==> src/rtl/uart_rx_fifo.sv <==
// uart_rx_fifo
//   Consumer side of the UART receiver. Runs the receiver's 4-phase
//   ready/ack handshake and stores every received byte in a 2**DEPTH_LOG2
//   entry synchronous FIFO. The FIFO has a show-ahead read port and reports
//   empty/full/count/overrun status to the CPU-side register logic.
//
//   This block runs on the receiver's own clock, so the handshake signals
//   need no synchronisers.
//
// Ports
//   i_uart_clk_x16    block clock, shared with the receiver
//   i_reset_n         synchronous active-low reset
//   i_rx_data         received byte, valid while i_rx_data_rdy=1
//   i_rx_data_rdy     receiver has a byte waiting
//   o_rx_rdy_ack      registered acknowledge to the receiver
//   i_rx_rdy_ack_clr  receiver acknowledges that it has seen our ack
//   i_rd_strobe       single-cycle pop request
//   o_rd_data         FIFO head (show-ahead), don't-care while empty
//   o_empty / o_full  FIFO status
//   o_count           number of stored bytes, 0..DEPTH
//   o_overrun         sticky: a byte arrived while the FIFO was full
//   i_overrun_clr     clears o_overrun
module uart_rx_fifo #(
    parameter int DEPTH_LOG2 = 4
) (
    input  logic                  i_uart_clk_x16,
    input  logic                  i_reset_n,
    input  logic [7:0]            i_rx_data,
    input  logic                  i_rx_data_rdy,
    output logic                  o_rx_rdy_ack,
    input  logic                  i_rx_rdy_ack_clr,
    input  logic                  i_rd_strobe,
    output logic [7:0]            o_rd_data,
    output logic                  o_empty,
    output logic                  o_full,
    output logic [DEPTH_LOG2:0]   o_count,
    output logic                  o_overrun,
    input  logic                  i_overrun_clr
);

    localparam int DEPTH = 1 << DEPTH_LOG2;
    localparam logic [DEPTH_LOG2:0] DEPTH_CNT = (DEPTH_LOG2 + 1)'(DEPTH);

    typedef enum logic [1:0] {
        IDLE     = 2'd0,
        ACK      = 2'd1,
        WAIT_CLR = 2'd2
    } state_t;

    state_t                  state_reg, state_next;
    logic                    ack_reg, ack_next;
    logic                    capture;

    logic [7:0]              mem_reg [DEPTH];
    logic [DEPTH_LOG2-1:0]   wr_ptr_reg, rd_ptr_reg;
    logic [DEPTH_LOG2:0]     count_reg, count_next;
    logic                    overrun_reg;
    logic                    push, pop, drop;

    // ------------------------------------------------------------------
    // Handshake FSM
    // ------------------------------------------------------------------
    always_ff @(posedge i_uart_clk_x16) begin
        if (!i_reset_n) begin
            state_reg <= IDLE;
            ack_reg   <= 1'b0;
        end else begin
            state_reg <= state_next;
            ack_reg   <= ack_next;
        end
    end

    // A byte is captured only on the IDLE->ACK transition, so a ready that
    // stays high through ACK/WAIT_CLR is never taken twice. ACK waits for
    // ack_clr indefinitely: a receiver that resets mid-handshake simply
    // drops and later re-raises ack_clr, which still ends the handshake.
    always_comb begin
        state_next = state_reg;
        ack_next   = ack_reg;
        capture    = 1'b0;
        case (state_reg)
            IDLE: begin
                ack_next = 1'b0;
                if (i_rx_data_rdy && !i_rx_rdy_ack_clr) begin
                    capture    = 1'b1;
                    ack_next   = 1'b1;
                    state_next = ACK;
                end
            end
            ACK: begin
                ack_next = 1'b1;
                if (i_rx_rdy_ack_clr) begin
                    ack_next   = 1'b0;
                    state_next = WAIT_CLR;
                end
            end
            WAIT_CLR: begin
                ack_next = 1'b0;
                if (!i_rx_rdy_ack_clr) begin
                    state_next = IDLE;
                end
            end
            default: begin
                ack_next   = 1'b0;
                state_next = IDLE;
            end
        endcase
    end

    // ------------------------------------------------------------------
    // FIFO
    // ------------------------------------------------------------------
    // A same-cycle pop frees a slot, so a capture into a full FIFO is
    // accepted when the head leaves at the same edge. Pop on empty is
    // ignored, which also makes push+pop on empty a plain push.
    always_comb begin
        pop  = i_rd_strobe && (count_reg != '0);
        push = capture && ((count_reg != DEPTH_CNT) || pop);
        drop = capture && !push;
        count_next = count_reg;
        case ({push, pop})
            2'b10:   count_next = count_reg + 1'b1;
            2'b01:   count_next = count_reg - 1'b1;
            default: count_next = count_reg;
        endcase
    end

    always_ff @(posedge i_uart_clk_x16) begin
        if (!i_reset_n) begin
            wr_ptr_reg  <= '0;
            rd_ptr_reg  <= '0;
            count_reg   <= '0;
            overrun_reg <= 1'b0;
        end else begin
            if (push) wr_ptr_reg <= wr_ptr_reg + 1'b1;
            if (pop)  rd_ptr_reg <= rd_ptr_reg + 1'b1;
            count_reg <= count_next;
            // A drop in the same cycle as a clear must leave the flag set.
            if (drop)
                overrun_reg <= 1'b1;
            else if (i_overrun_clr)
                overrun_reg <= 1'b0;
        end
    end

    // Storage is not reset; stale bytes are unreachable once the pointers
    // and count are cleared.
    always_ff @(posedge i_uart_clk_x16) begin
        if (push) mem_reg[wr_ptr_reg] <= i_rx_data;
    end

    assign o_rd_data    = mem_reg[rd_ptr_reg];
    assign o_rx_rdy_ack = ack_reg;
    assign o_count      = count_reg;
    assign o_empty      = (count_reg == '0);
    assign o_full       = (count_reg == DEPTH_CNT);
    assign o_overrun    = overrun_reg;

endmodule
==> config.mk <==
export PLATFORM = ihp-sg13g2
export DESIGN_NAME = uart_rx_fifo
export DESIGN_NICKNAME = d
export VERILOG_FILES = /design/src/rtl/uart_rx_fifo.sv
export SDC_FILE = /design/constraint.sdc
export NUM_CORES = 1
export LEC_CHECK = 0
export ABC_CLOCK_PERIOD_IN_PS = 1600
export BUFFER_PORTS_ARGS = -buffer_cell sg13g2_buf_4
export CAP_MARGIN = 20
export CELL_PAD_IN_SITES_DETAIL_PLACEMENT = 2
export CELL_PAD_IN_SITES_GLOBAL_PLACEMENT = 2
export CORE_UTILIZATION = 42
export DETAILED_ROUTE_END_ITERATION = 6
export PLACE_DENSITY_LB_ADDON = 0.2
export SLEW_MARGIN = 20
export SYNTH_ARGS = -nofsm -noshare
export SYNTH_HDL_FRONTEND = slang
export SYNTH_SLANG_ARGS = --single-unit
==> constraint.sdc <==
create_clock -name i_uart_clk_x16 -period 1.6 [get_ports i_uart_clk_x16]
set_input_delay 0.16 -clock i_uart_clk_x16 [delete_from_list [all_inputs] [get_ports i_uart_clk_x16]]
set_output_delay 0.16 -clock i_uart_clk_x16 [all_outputs]
set_load 0.02 [all_outputs]
# == Word-level counts from Yosys, hierarchy flattened ==
# Memory sizes are Yosys's and may differ from the RTL's. A register that Yosys moved wholly into a read port is not among the register bits.
# Cells that the tools add are included.
# totals
mem_bits_ro,0
ramBits,128
wordCells,48
mem_count,1
input_bits,14
latchBits,0
out_inout_bits,17
ff_bits,17
# classes
n_div,0
shifts,0
reduce_logical,13
eq_ne,9
n_mux,15
multipliers,0
magnitude_cmp,0
bitwise_logic,0
addsub,4
# mem_list
name,words,width,read_ports,rd_ports_with_merged_regs,write_ports,line,source
mem_reg,16,8,1,1,1,54,logic [7:0] mem_reg [DEPTH];
# ops
cell,n
5-bit case mux with 2 select lines,1
4-bit by 1-bit adder with 4-bit output (second input constant),2
4-bit 2-to-1 mux,2
1-bit 2-to-1 mux,7
2-bit 2-to-1 mux,3
2-bit != test (second input constant),3
2-bit case mux with 3 select lines,1
5-bit by 1-bit adder with 5-bit output (second input constant),1
5-bit == test (second input constant),1
5-bit zero test,1
5-bit != test (second input constant),1
5-bit nonzero test,1
5-bit by 1-bit subtractor with 5-bit output (second input constant),1
2-bit by 1-bit == test with 1-bit output (second input constant),2
2-bit == test (second input constant),2
1-bit logical AND,4
2-bit nonzero test,2
3-bit AND reduction,1
1-bit zero test,2
2-bit zero test,1
1-bit case mux with 2 select lines,1
1-bit logical OR,1

# == Longest topological paths before layout ==
# Gate-level depths: netlist of the first run.
# depth
depth_word,8
mapped_depth,10
depth_no_buf,5

# == Worst setup path after synthesis of the first run ==
# No wires, ideal clock.
# synth_path
kind,reg-to-reg
start,reg count_reg[0] (netlist: o_count[0])
end,mem mem_reg[10][0]
t_required_ns,1.478
period_less_slack_ns,1.377
n_path_buf,5
path_stages_with_launch,11
setup_ns,0.122
arrival_ns,1.255
path_slack_ns,0.223
path_cell_list,dfrbpq_1 -> buf_8 -> nor4_2 -> nand3_1 -> buf_4 -> and2_1 -> buf_4 -> buf_8 -> nand3_1 -> buf_8 -> mux2_1
# synth_via
elab_chain_cells,6
word_cells_on_any_way,7
cone_classes,eq/ne: 1; mux: 2; reduce/logical: 4
# synth_rtl
item,line,source
"start, declared",56,"logic [DEPTH_LOG2:0] count_reg, count_next;"
"start signal, assigned",137,count_reg <= count_next;
5-bit nonzero test,117,pop = i_rd_strobe && (count_reg != '0);
1-bit logical AND,117,
1-bit logical OR *,118,push = capture && ((count_reg != DEPTH_CNT) || pop);
1-bit logical AND *,118,
1-bit 2-to-1 mux *,149,if (push) mem_reg[wr_ptr_reg] <= i_rx_data;
1-bit 2-to-1 mux (not written as such) *,149,
"end, declared",54,
# Mark *: on every way between the ends. The rest lies on a longest branch, timed or not.

==> results of run 1 <==
-- final cells by class --
class                   instances  area share [%]
flip-flops and latches        149            45.7
multi-input cells             286            30.0
clock buffers                  49            9.41
repair buffers                101            7.62
tie cells                     149            6.77
clock inverters                11           0.375
inverters                       4           0.136
-- final timing paths --
path | start | endpoint | depth (start not counted)
max | flop | o_rd_data[7] | 6
min | i_rx_data_rdy | state_reg[0]$_SDFFE_PN0P_ | 3
max reg2reg | state_reg[1]$_SDFFE_PN0P_ | mem_reg[15][7]$_DFFE_PP_ | 6
min reg2reg | mem_reg[2][5]$_DFFE_PP_ | mem_reg[2][5]$_DFFE_PP_ | 1
-- per-layer routing --
| metal | vias to the layer above | track usage, % | routed length, um |
|---|---|---|---|
| Metal1 | 2299 | - | - |
| Metal2 | 2004 | 19.7 | 14000 |
| Metal3 | 10 | 11.6 | 10200 |
| Metal4 | 0 | 0 | 43 |
| Metal5 | - | 0 | 0 |
-- cells in the final DEF (no fill, tap or decap), drive strengths merged --
| cell | instances |
|---|---|
| nor3 | 4 |
| and4 | 1 |
| a221oi | 2 |
| xor2 | 6 |
| nand4 | 5 |
| nor2 | 20 |
| nand2b | 2 |
| nand2 | 17 |
| tiehi | 149 |
| buf | 140 |
| dfrbpq | 149 |
| inv | 15 |
| mux4 | 32 |
| dlygate4sd3 | 10 |
| a21oi | 7 |
| a22oi | 16 |
| and2 | 7 |
| and3 | 7 |
| nand3b | 3 |
| xnor2 | 3 |
| nor2b | 7 |
| nor4 | 3 |
| nand3 | 10 |
| o21ai | 4 |
| mux2 | 129 |
| or2 | 1 |
-- repair_timing --
item / CTS / global route
gates resized for setup: 12 / 6
pin swaps: 0 / 2
hold buffers: 10 / 0
endpoints found under the hold margin: 19 / 0
setup endpoints to repair: 8 / 7
-- worst reg2reg max path, delay by kind of cell, from the launching register on --
| kind | cells | stage delay (ps) |
|---|---|---|
| buf+inv | 1 | 130 |
| simple gates | 4 | 780 |
| flops | 1 | 190 |
| mux | 1 | 240 |
-- per-stage QoR --
stage | setup TNS (ps) | setup WS [ps] | utilization (%) | cells
CTS | 0 | 1.71 | 53.9 | 749
global route | -127 | -37.1 | 54.1 | 749
detailed placement | 0 | 116 | 47.9 | 679
floorplan | 0 | 223 | - | 641
finish | 0 | 57.3 | 54.1 | 749
global placement | 0 | 150 | 47.9 | 679
-- power by group through the flow --
stage / logic, W / clock network [W] / registers (W)
global placement: 0.00140 / 0 / 0.00552
floorplan: 0.000940 / 0 / 0.00552
detailed placement: 0.00142 / 0 / 0.00554
global route: 0.00159 / 0.00453 / 0.00552
finish: 0.00147 / 0.00430 / 0.00550
CTS: 0.00148 / 0.00435 / 0.00550
-- cell families after synthesis --
logic type	count (synthesis)	synth area share, %
other cells	1	0.0571
simple gates	87	6.23
compound gates	29	2.38
mux	161	28.0
buf+inv	57	4.94
xor+xnor	9	1.03
flops	149	57.4
==> reports/results.md, run 1 <==
* **layout overhead on the synthesized area** 25.6%
* **number of max-fanout violations in the final report** 1
* **fraction of power consumed by the clock network** 38.2%
* **buffers from clock root to sink, at most** 3
* **RSZ-0062 raised after global routing** yes
* **fraction of final layout cells with drive strength greater than 1** 14.2%
* **number of flip-flops under the largest register name** 128
* **Final Power** 0.0113 W
* **final net count** 754
* **smallest hold slack** 47.0 ps
* **total congestion overflow** 0
* **area occupied by registers** 0.00730 sq mm
* **type of the worst min-delay path** in2reg
* **CTS buffer count** 49
* **final-report hold violation count** 0
* **achievable frequency** 648 MHz
* **slew of the pin with the lowest slew margin** 568 ps
* **Worst path top cell family by delay** buffers and inverters
* **CTS clk-pin slew, worst paths** 30 ps
* **global-route wire length before repair** 37.9 mm
* **total global routing track utilization** 7.61%
* **headroom to the max-slew limit** 77.3%
* **clock skew** 6.88 ps
* **DRT iter0 DRCs** 156
* **count of buffer and inverter cells on the critical path** 3
* **number of max-cap violations** 0
* **floorplan die height** 209 um
* **crit share post-route** 96.4%
* **violated checks** fanout limit
* **initial antenna violation count** 0
* **final weighted congestion in routability-driven placement** 0.494
* **cell types with the highest counts after synthesis** dfrbpq_1, mux2_1, buf_1
* **dpl hpwl** 17.5 mm
* **tapcells inserted** 0
* **final std cell area, no fill** 0.0160 sq mm
* **Max Fanout on Critical Path** 7
* **# diodes** 0
* **area of the die** 0.0437 sq mm
* **clock sink count** 149
* **combinational power share** 13.0%
* **io pins** 31
* **setup bufs post-CTS** 0
* **total number of placement rows** 45
* **max-slew violations** 0
* **DRT Wirelength** 24.3 mm
* **area share of the leading cell type in the synthesized netlist** 57.4%
* **CTS HTree Levels** 5
* **most used flip-flop cell after synthesis** dfrbpq_1
* **endpoint kind of the worst setup timing path** primary output
* **Buffers on Ports** 30
* **switching share of total power** 18.8%
* **status** complete, but fails checks
* **Register-to-Register Setup Slack** 140 ps
* **flip-flop and latch count after synthesis** 149
* **Cell Chain, Critical Path** buf_4, buf_8, mux4_1, a22oi_1, nand2_1, buf_4
* **clock tree from TritonCTS** built
* **CTS Root Buffer Type** buf_8
* **internal power component** 0.00915 W
* **Post-Syn Instances** 493
* **combined area of the multi-input logic cells** 0.00480 sq mm
* **post-route minimum period** 1540 ps
* **power spent charging and discharging nets** 0.00211 W
* **vias after detailed routing** 4313
* **Die Wd** 209 um
* **maximum number of pins on one net before global-route repair** 17
* **DR DRC count** 0
* **number of distinct library cells after synthesis** 31
* **ratio of total power to cell area** 705 mW/mm^2
* **cell taking the most area after synthesis** dfrbpq_1
* **average vias per placed instance** 5.76
* **cell area after synthesis** 0.0127 sq mm
* **endpoint arrival time on the critical path** 1380 ps
* **post-synthesis average cell area** 25.8 sq um
* **sequential cell area fraction in the yosys report** 57.4%
* **# fillers** 1660
* **data required time at the worst endpoint** 1440 ps
* **cell with the largest stage delay on the worst path** mux4_1
* **Antenna Violating Nets Remaining** 0
* **top area cells in the synthesized netlist** dfrbpq_1, mux2_1, mux4_1
* **vias in the first global route** 5136
* **most common cell in the netlist** dfrbpq_1
* **post-placement cell area** 0.0141 sq mm
* **later-pin clock latency in the skew report** 370 ps
* **number of warnings reported in the yosys synthesis log** 1
* **Worst Setup Start Kind** flop
* **number of failing setup endpoints in the final timing report** 0
* **starting density of the core** 43.0%
* **proportion of power drawn by flip-flops and latches** 48.8%
* **kind of critical path** reg2out
* **number of detailed-route iterations in the first pass** 4
* **crit-path most repeated cell** buf_4
* **Leakage** 950 nW
* **standard cell core area** 0.0296 sq mm
* **slowest cell delay on critical path** 220 ps
* **worst supply voltage drop on vdd** 13.0 mV
* **wire length per cell** 32.4 um
Note: power is estimated with default switching activity, not from simulation.
==> run 2: changes to the inputs <==
- CORE_ASPECT_RATIO: unset -> 1.1
- CTS_BUF_LIST: unset -> sg13g2_buf_8
- RECOVER_POWER: unset -> 100
==> reports/results.md, run 2 (same netlist as run 1, synthesis figures left out) <==
* **violated checks** fanout limit
* **total congestion overflow** 0
* **slew of the pin with the lowest slew margin** 506 ps
* **status** complete, but fails checks
* **number of max-fanout violations in the final report** 1
* **vias in the first global route** 4916
* **standard cell core area** 0.0294 sq mm
* **slack of the critical path** 93.7 ps
* **kind of critical path** reg2reg
* **final std cell area, no fill** 0.0153 sq mm
* **final design utilization** 52.0%
* **fraction of final layout cells with drive strength greater than 1** 12.7%
* **number of flip-flops under the largest register name** 128
* **maximum number of pins on one net before global-route repair** 17
* **io pins** 31
* **ratio of total power to cell area** 673 mW/mm^2
* **post-placement cell area** 0.0141 sq mm
* **CTS HTree Levels** 5
* **Max Fanout on Critical Path** 8
* **Buffers on Ports** 30
* **wire length per cell** 32.2 um
* **Leakage** 967 nW
* **buffers from clock root to sink, at most** 3
* **initial antenna violation count** 0
* **later-pin clock latency in the skew report** 300 ps
* **clock tree from TritonCTS** built
* **post-route minimum period** 1510 ps
* **endpoint arrival time on the critical path** 1690 ps
* **total number of placement rows** 47
* **CTS Root Buffer Type** buf_8
* **final net count** 739
* **total global routing track utilization** 7.36%
* **clock sink count** 149
* **dpl hpwl** 17.6 mm
* **leading cell type in the layout, fill and taps excluded** tiehi
* **max-slew violations** 0
* **number of failing setup endpoints in the final timing report** 0
* **crit share post-route** 94.1%
* **global-route wire length before repair** 36.2 mm
* **average vias per placed instance** 5.87
* **layout overhead on the synthesized area** 20.3%
* **headroom to the max-slew limit** 79.8%
* **number of detailed-route iterations in the first pass** 4
* **DR DRC count** 0
* **worst setup slack after placement** 32.4 ps
* **number of max-cap violations** 0
* **Die Wd** 201 um
* **Worst Setup Start Kind** flop
* **tapcells inserted** 0
* **clock skew** 3.34 ps
* **vias after detailed routing** 4306
* **DRT iter0 DRCs** 150
* **Antenna Violating Nets Remaining** 0
* **starting density of the core** 43.2%
* **type of the worst min-delay path** in2reg
* **final weighted congestion in routability-driven placement** 0.470
* **floorplan die height** 218 um
* **data required time at the worst endpoint** 1780 ps
* **endpoint kind of the worst setup timing path** flop
* **achievable frequency** 664 MHz
* **# fillers** 1678
* **commonest non-fill, non-tap cells in the layout** tiehi, dfrbpq_1, mux2_1
* **area of the die** 0.0437 sq mm
* **CTS buffer count** 49
* **worst supply voltage drop on vdd** 8.52 mV
* **final-report hold violation count** 0
* **smallest hold slack** 39.4 ps
* **CTS clk-pin slew, worst paths** 30 ps
* **DRT Wirelength** 23.6 mm
* **# diodes** 0
[run 2: worst max-delay path, stage by stage, from the launching register on]
cell      delay, ps
dfrbpq_1        220
nor4_2          200
nand3_1         130
and2_1          180
buf_1           170
nand4_1          70
buf_2           190
mux2_1          210
[run 2: report_power, final]
part / switching (W) / internal [W]
clock network: 0.00117 / 0.00226
logic: 0.000640 / 0.000700
registers: 0.000136 / 0.00539
[run 2: timing repair]
action                                  CTS  global route
hold buffers                              0             1
resized for setup                         8             3
endpoints found under the setup margin   14            33
setup buffers                             1             5
pin swaps                                 1             2
endpoints found under the hold margin     0             1
[run 2: cell type report]
| class | count | area, sq um | share of cell area (%) |
|---|---|---|---|
| flip-flops and latches | 149 | 7300 | 47.7 |
| inverters | 4 | 21.8 | 0.142 |
| tie cells | 149 | 1080 | 7.07 |
| multi-input cells | 286 | 4790 | 31.3 |
| repair buffers | 86 | 885 | 5.79 |
| clock inverters | 11 | 59.9 | 0.391 |
| clock buffers | 49 | 1160 | 7.56 |
[run 2: per-layer routing]
metal | share of wire (%) | global-route usage (%) | routed length [um] | up-vias
Metal5 | 0 | 0 | 0 | -
Metal4 | 1.0 | 0.0593 | 245 | 0
Metal3 | 40 | 10.9 | 9550 | 36
Metal2 | 59 | 19.3 | 13800 | 2006
Metal1 | - | - | - | 2264
[run 2: final timing paths]
path                                               from                 endpoint  slack [ps]  cells after the start
worst max-delay path            o_count[2]$_SDFFE_PN0P_  mem_reg[9][7]$_DFFE_PP_          90                      7
worst min register to register  mem_reg[5][1]$_DFFE_PP_  mem_reg[5][1]$_DFFE_PP_         320                      1
worst min-delay path                          i_reset_n   o_overrun$_SDFFE_PN0P_          40                      2
worst max register to register  o_count[2]$_SDFFE_PN0P_  mem_reg[9][7]$_DFFE_PP_          90                      7
[run 2: metrics by stage]
| stage | setup TNS [ps] | std cells | total power (W) |
|---|---|---|---|
| 6_report | 0 | 734 | 0.0103 |
| 5_1_grt | -12.7 | 734 | 0.0107 |
| 4_1_cts | 0 | 729 | 0.0104 |
| 3_5_place_dp | 0 | 669 | 0.00696 |
| 3_3_place_gp | 0 | 669 | 0.00691 |
| 2_1_floorplan | 0 | 641 | 0.00646 |
==> run 3: changes to the inputs <==
- CELL_PAD_IN_SITES_DETAIL_PLACEMENT: 2 -> unset
- CELL_PAD_IN_SITES_GLOBAL_PLACEMENT: 2 -> unset
==> reports/results.md, run 3 (same netlist as run 1, synthesis figures left out) <==
* **Leakage** 975 nW
* **standard cell core area** 0.0294 sq mm
* **worst supply voltage drop on vdd** 7.97 mV
* **crit-path most repeated cell** buf_2
* **number of flip-flops under the largest register name** 128
* **initial antenna violation count** 0
* **Worst Reg-to-Reg Cells** 8
* **RSZ-0062 raised after global routing** no
* **wire length per cell** 28.6 um
* **type of the worst min-delay path** in2reg
* **# fillers** 1565
* **kind of critical path** reg2reg
* **dpl hpwl** 15.3 mm
* **final net count** 748
* **DRT Wirelength** 21.3 mm
* **violated checks** fanout limit
* **Die Wd** 201 um
* **CTS buffer count** 49
* **slew of the pin with the lowest slew margin** 333 ps
* **maximum number of pins on one net before global-route repair** 17
* **slack of the critical path** 100 ps
* **clock skew** 7.52 ps
* **CTS clk-pin slew, worst paths** 30 ps
* **leading cell type in the layout, fill and taps excluded** tiehi
* **number of failing setup endpoints in the final timing report** 0
* **total number of placement rows** 47
* **number of detailed-route iterations in the first pass** 4
* **later-pin clock latency in the skew report** 310 ps
* **vias after detailed routing** 4290
* **Cell Chain, Critical Path** or2_1, nor2_2, and2_1, buf_2, buf_1, and3_2, buf_2, mux2_1
* **starting density of the core** 43.2%
* **area of the die** 0.0437 sq mm
* **setup TNS** 0 ps
* **status** complete, but fails checks
* **crit share post-route** 93.7%
* **# diodes** 0
* **total congestion overflow** 0
* **Worst Setup Start Kind** flop
* **headroom to the max-slew limit** 86.7%
* **routed wire length on Metal4** 386 um
* **Metal2 WL** 11.3 mm
* **slowest cell delay on critical path** 190 ps
* **achievable frequency** 667 MHz
* **number of stages on the worst hold path** 3
* **final design utilization** 52.4%
* **area occupied by registers** 0.00730 sq mm
* **combined area of the multi-input logic cells** 0.00480 sq mm
* **total global routing track utilization** 6.73%
* **final weighted congestion in routability-driven placement** 0.492
* **layout overhead on the synthesized area** 21.1%
* **commonest non-fill, non-tap cells in the layout** tiehi, dfrbpq_1, mux2_1
* **clock sink count** 149
* **floorplan die height** 218 um
* **post-route minimum period** 1500 ps
* **DR DRC count** 0
* **clock tree from TritonCTS** built
* **Max Fanout on Critical Path** 8
* **number of max-fanout violations in the final report** 1
* **max-slew violations** 0
* **CTS Root Buffer Type** buf_8
* **Buffers on Ports** 30
* **io pins** 31
* **CTS HTree Levels** 5
* **endpoint kind of the worst setup timing path** flop
* **Antenna Violating Nets Remaining** 0
* **worst setup slack after placement** 82.7 ps
* **Metal3 wirelength from detailed routing** 9.58 mm
* **tapcells inserted** 0
* **number of max-cap violations** 0
* **fraction of final layout cells with drive strength greater than 1** 12.9%
* **global-route wire length before repair** 33.1 mm
* **final-report hold violation count** 0
* **buffers from clock root to sink, at most** 3
* **vias in the first global route** 4774
* **data required time at the worst endpoint** 1790 ps
* **cell with the largest stage delay on the worst path** dfrbpq_1
* **DRT iter0 DRCs** 174
* **endpoint arrival time on the critical path** 1690 ps
* **average vias per placed instance** 5.77
* **ratio of total power to cell area** 668 mW/mm^2
==> run 3: layer usage <==
metal	global-route usage, %	up-vias	part of all wire (%)
Metal1	-	2286	-
Metal4	0.0396	0	1.8
Metal5	0	-	0
Metal3	11.1	57	45
Metal2	16.1	1947	53
==> run 3: cell type report <==
class | count | area share [%]
clock buffers | 49 | 7.50
clock inverters | 11 | 0.389
inverters | 4 | 0.141
multi-input cells | 286 | 31.1
flip-flops and latches | 149 | 47.4
tie cells | 149 | 7.02
repair buffers | 95 | 6.40
==> run 3: metrics by stage <==
stage                     area [sq um]  total power [W]  hold WS [ps]  std cells
after floorplan                  13800          0.00646           244        641
after global placement           14200          0.00694           308        680
after detailed placement         14200          0.00696           310        680
after CTS                        15400           0.0104          5.57        740
after global routing             15400           0.0106          6.15        743
final                            15400           0.0103          28.4        743
==> run 3: worst max-delay path, delay by kind of cell (launching register included) <==
family / cells / cell delay [ps]
simple gates: 4 / 570
flops: 1 / 190
mux: 1 / 190
buf+inv: 3 / 410
==> run 3: repair_timing <==
| item | CTS | global route |
|---|---|---|
| resized for setup | 3 | 12 |
| setup endpoints to repair | 6 | 22 |
| hold buffers | 0 | 1 |
| pin swaps | 0 | 1 |
| setup buffers | 0 | 2 |
| hold endpoints to repair | 0 | 1 |
==> run 3: worst paths after layout <==
kind	slack, ps	start	to
worst max register to register	100	state_reg[1]$_SDFFE_PN0P_	mem_reg[4][4]$_DFFE_PP_
worst min register to register	310	mem_reg[15][4]$_DFFE_PP_	mem_reg[15][4]$_DFFE_PP_
worst max-delay path	100	state_reg[1]$_SDFFE_PN0P_	mem_reg[4][4]$_DFFE_PP_
worst min-delay path	30	i_reset_n	o_count[1]$_SDFFE_PN0P_
==> run 3: power by group <==
part	internal [W]	total, W	switching [W]
registers	0.00539	0.00551	0.000123
logic	0.000732	0.00135	0.000623
clock network	0.00226	0.00342	0.00116
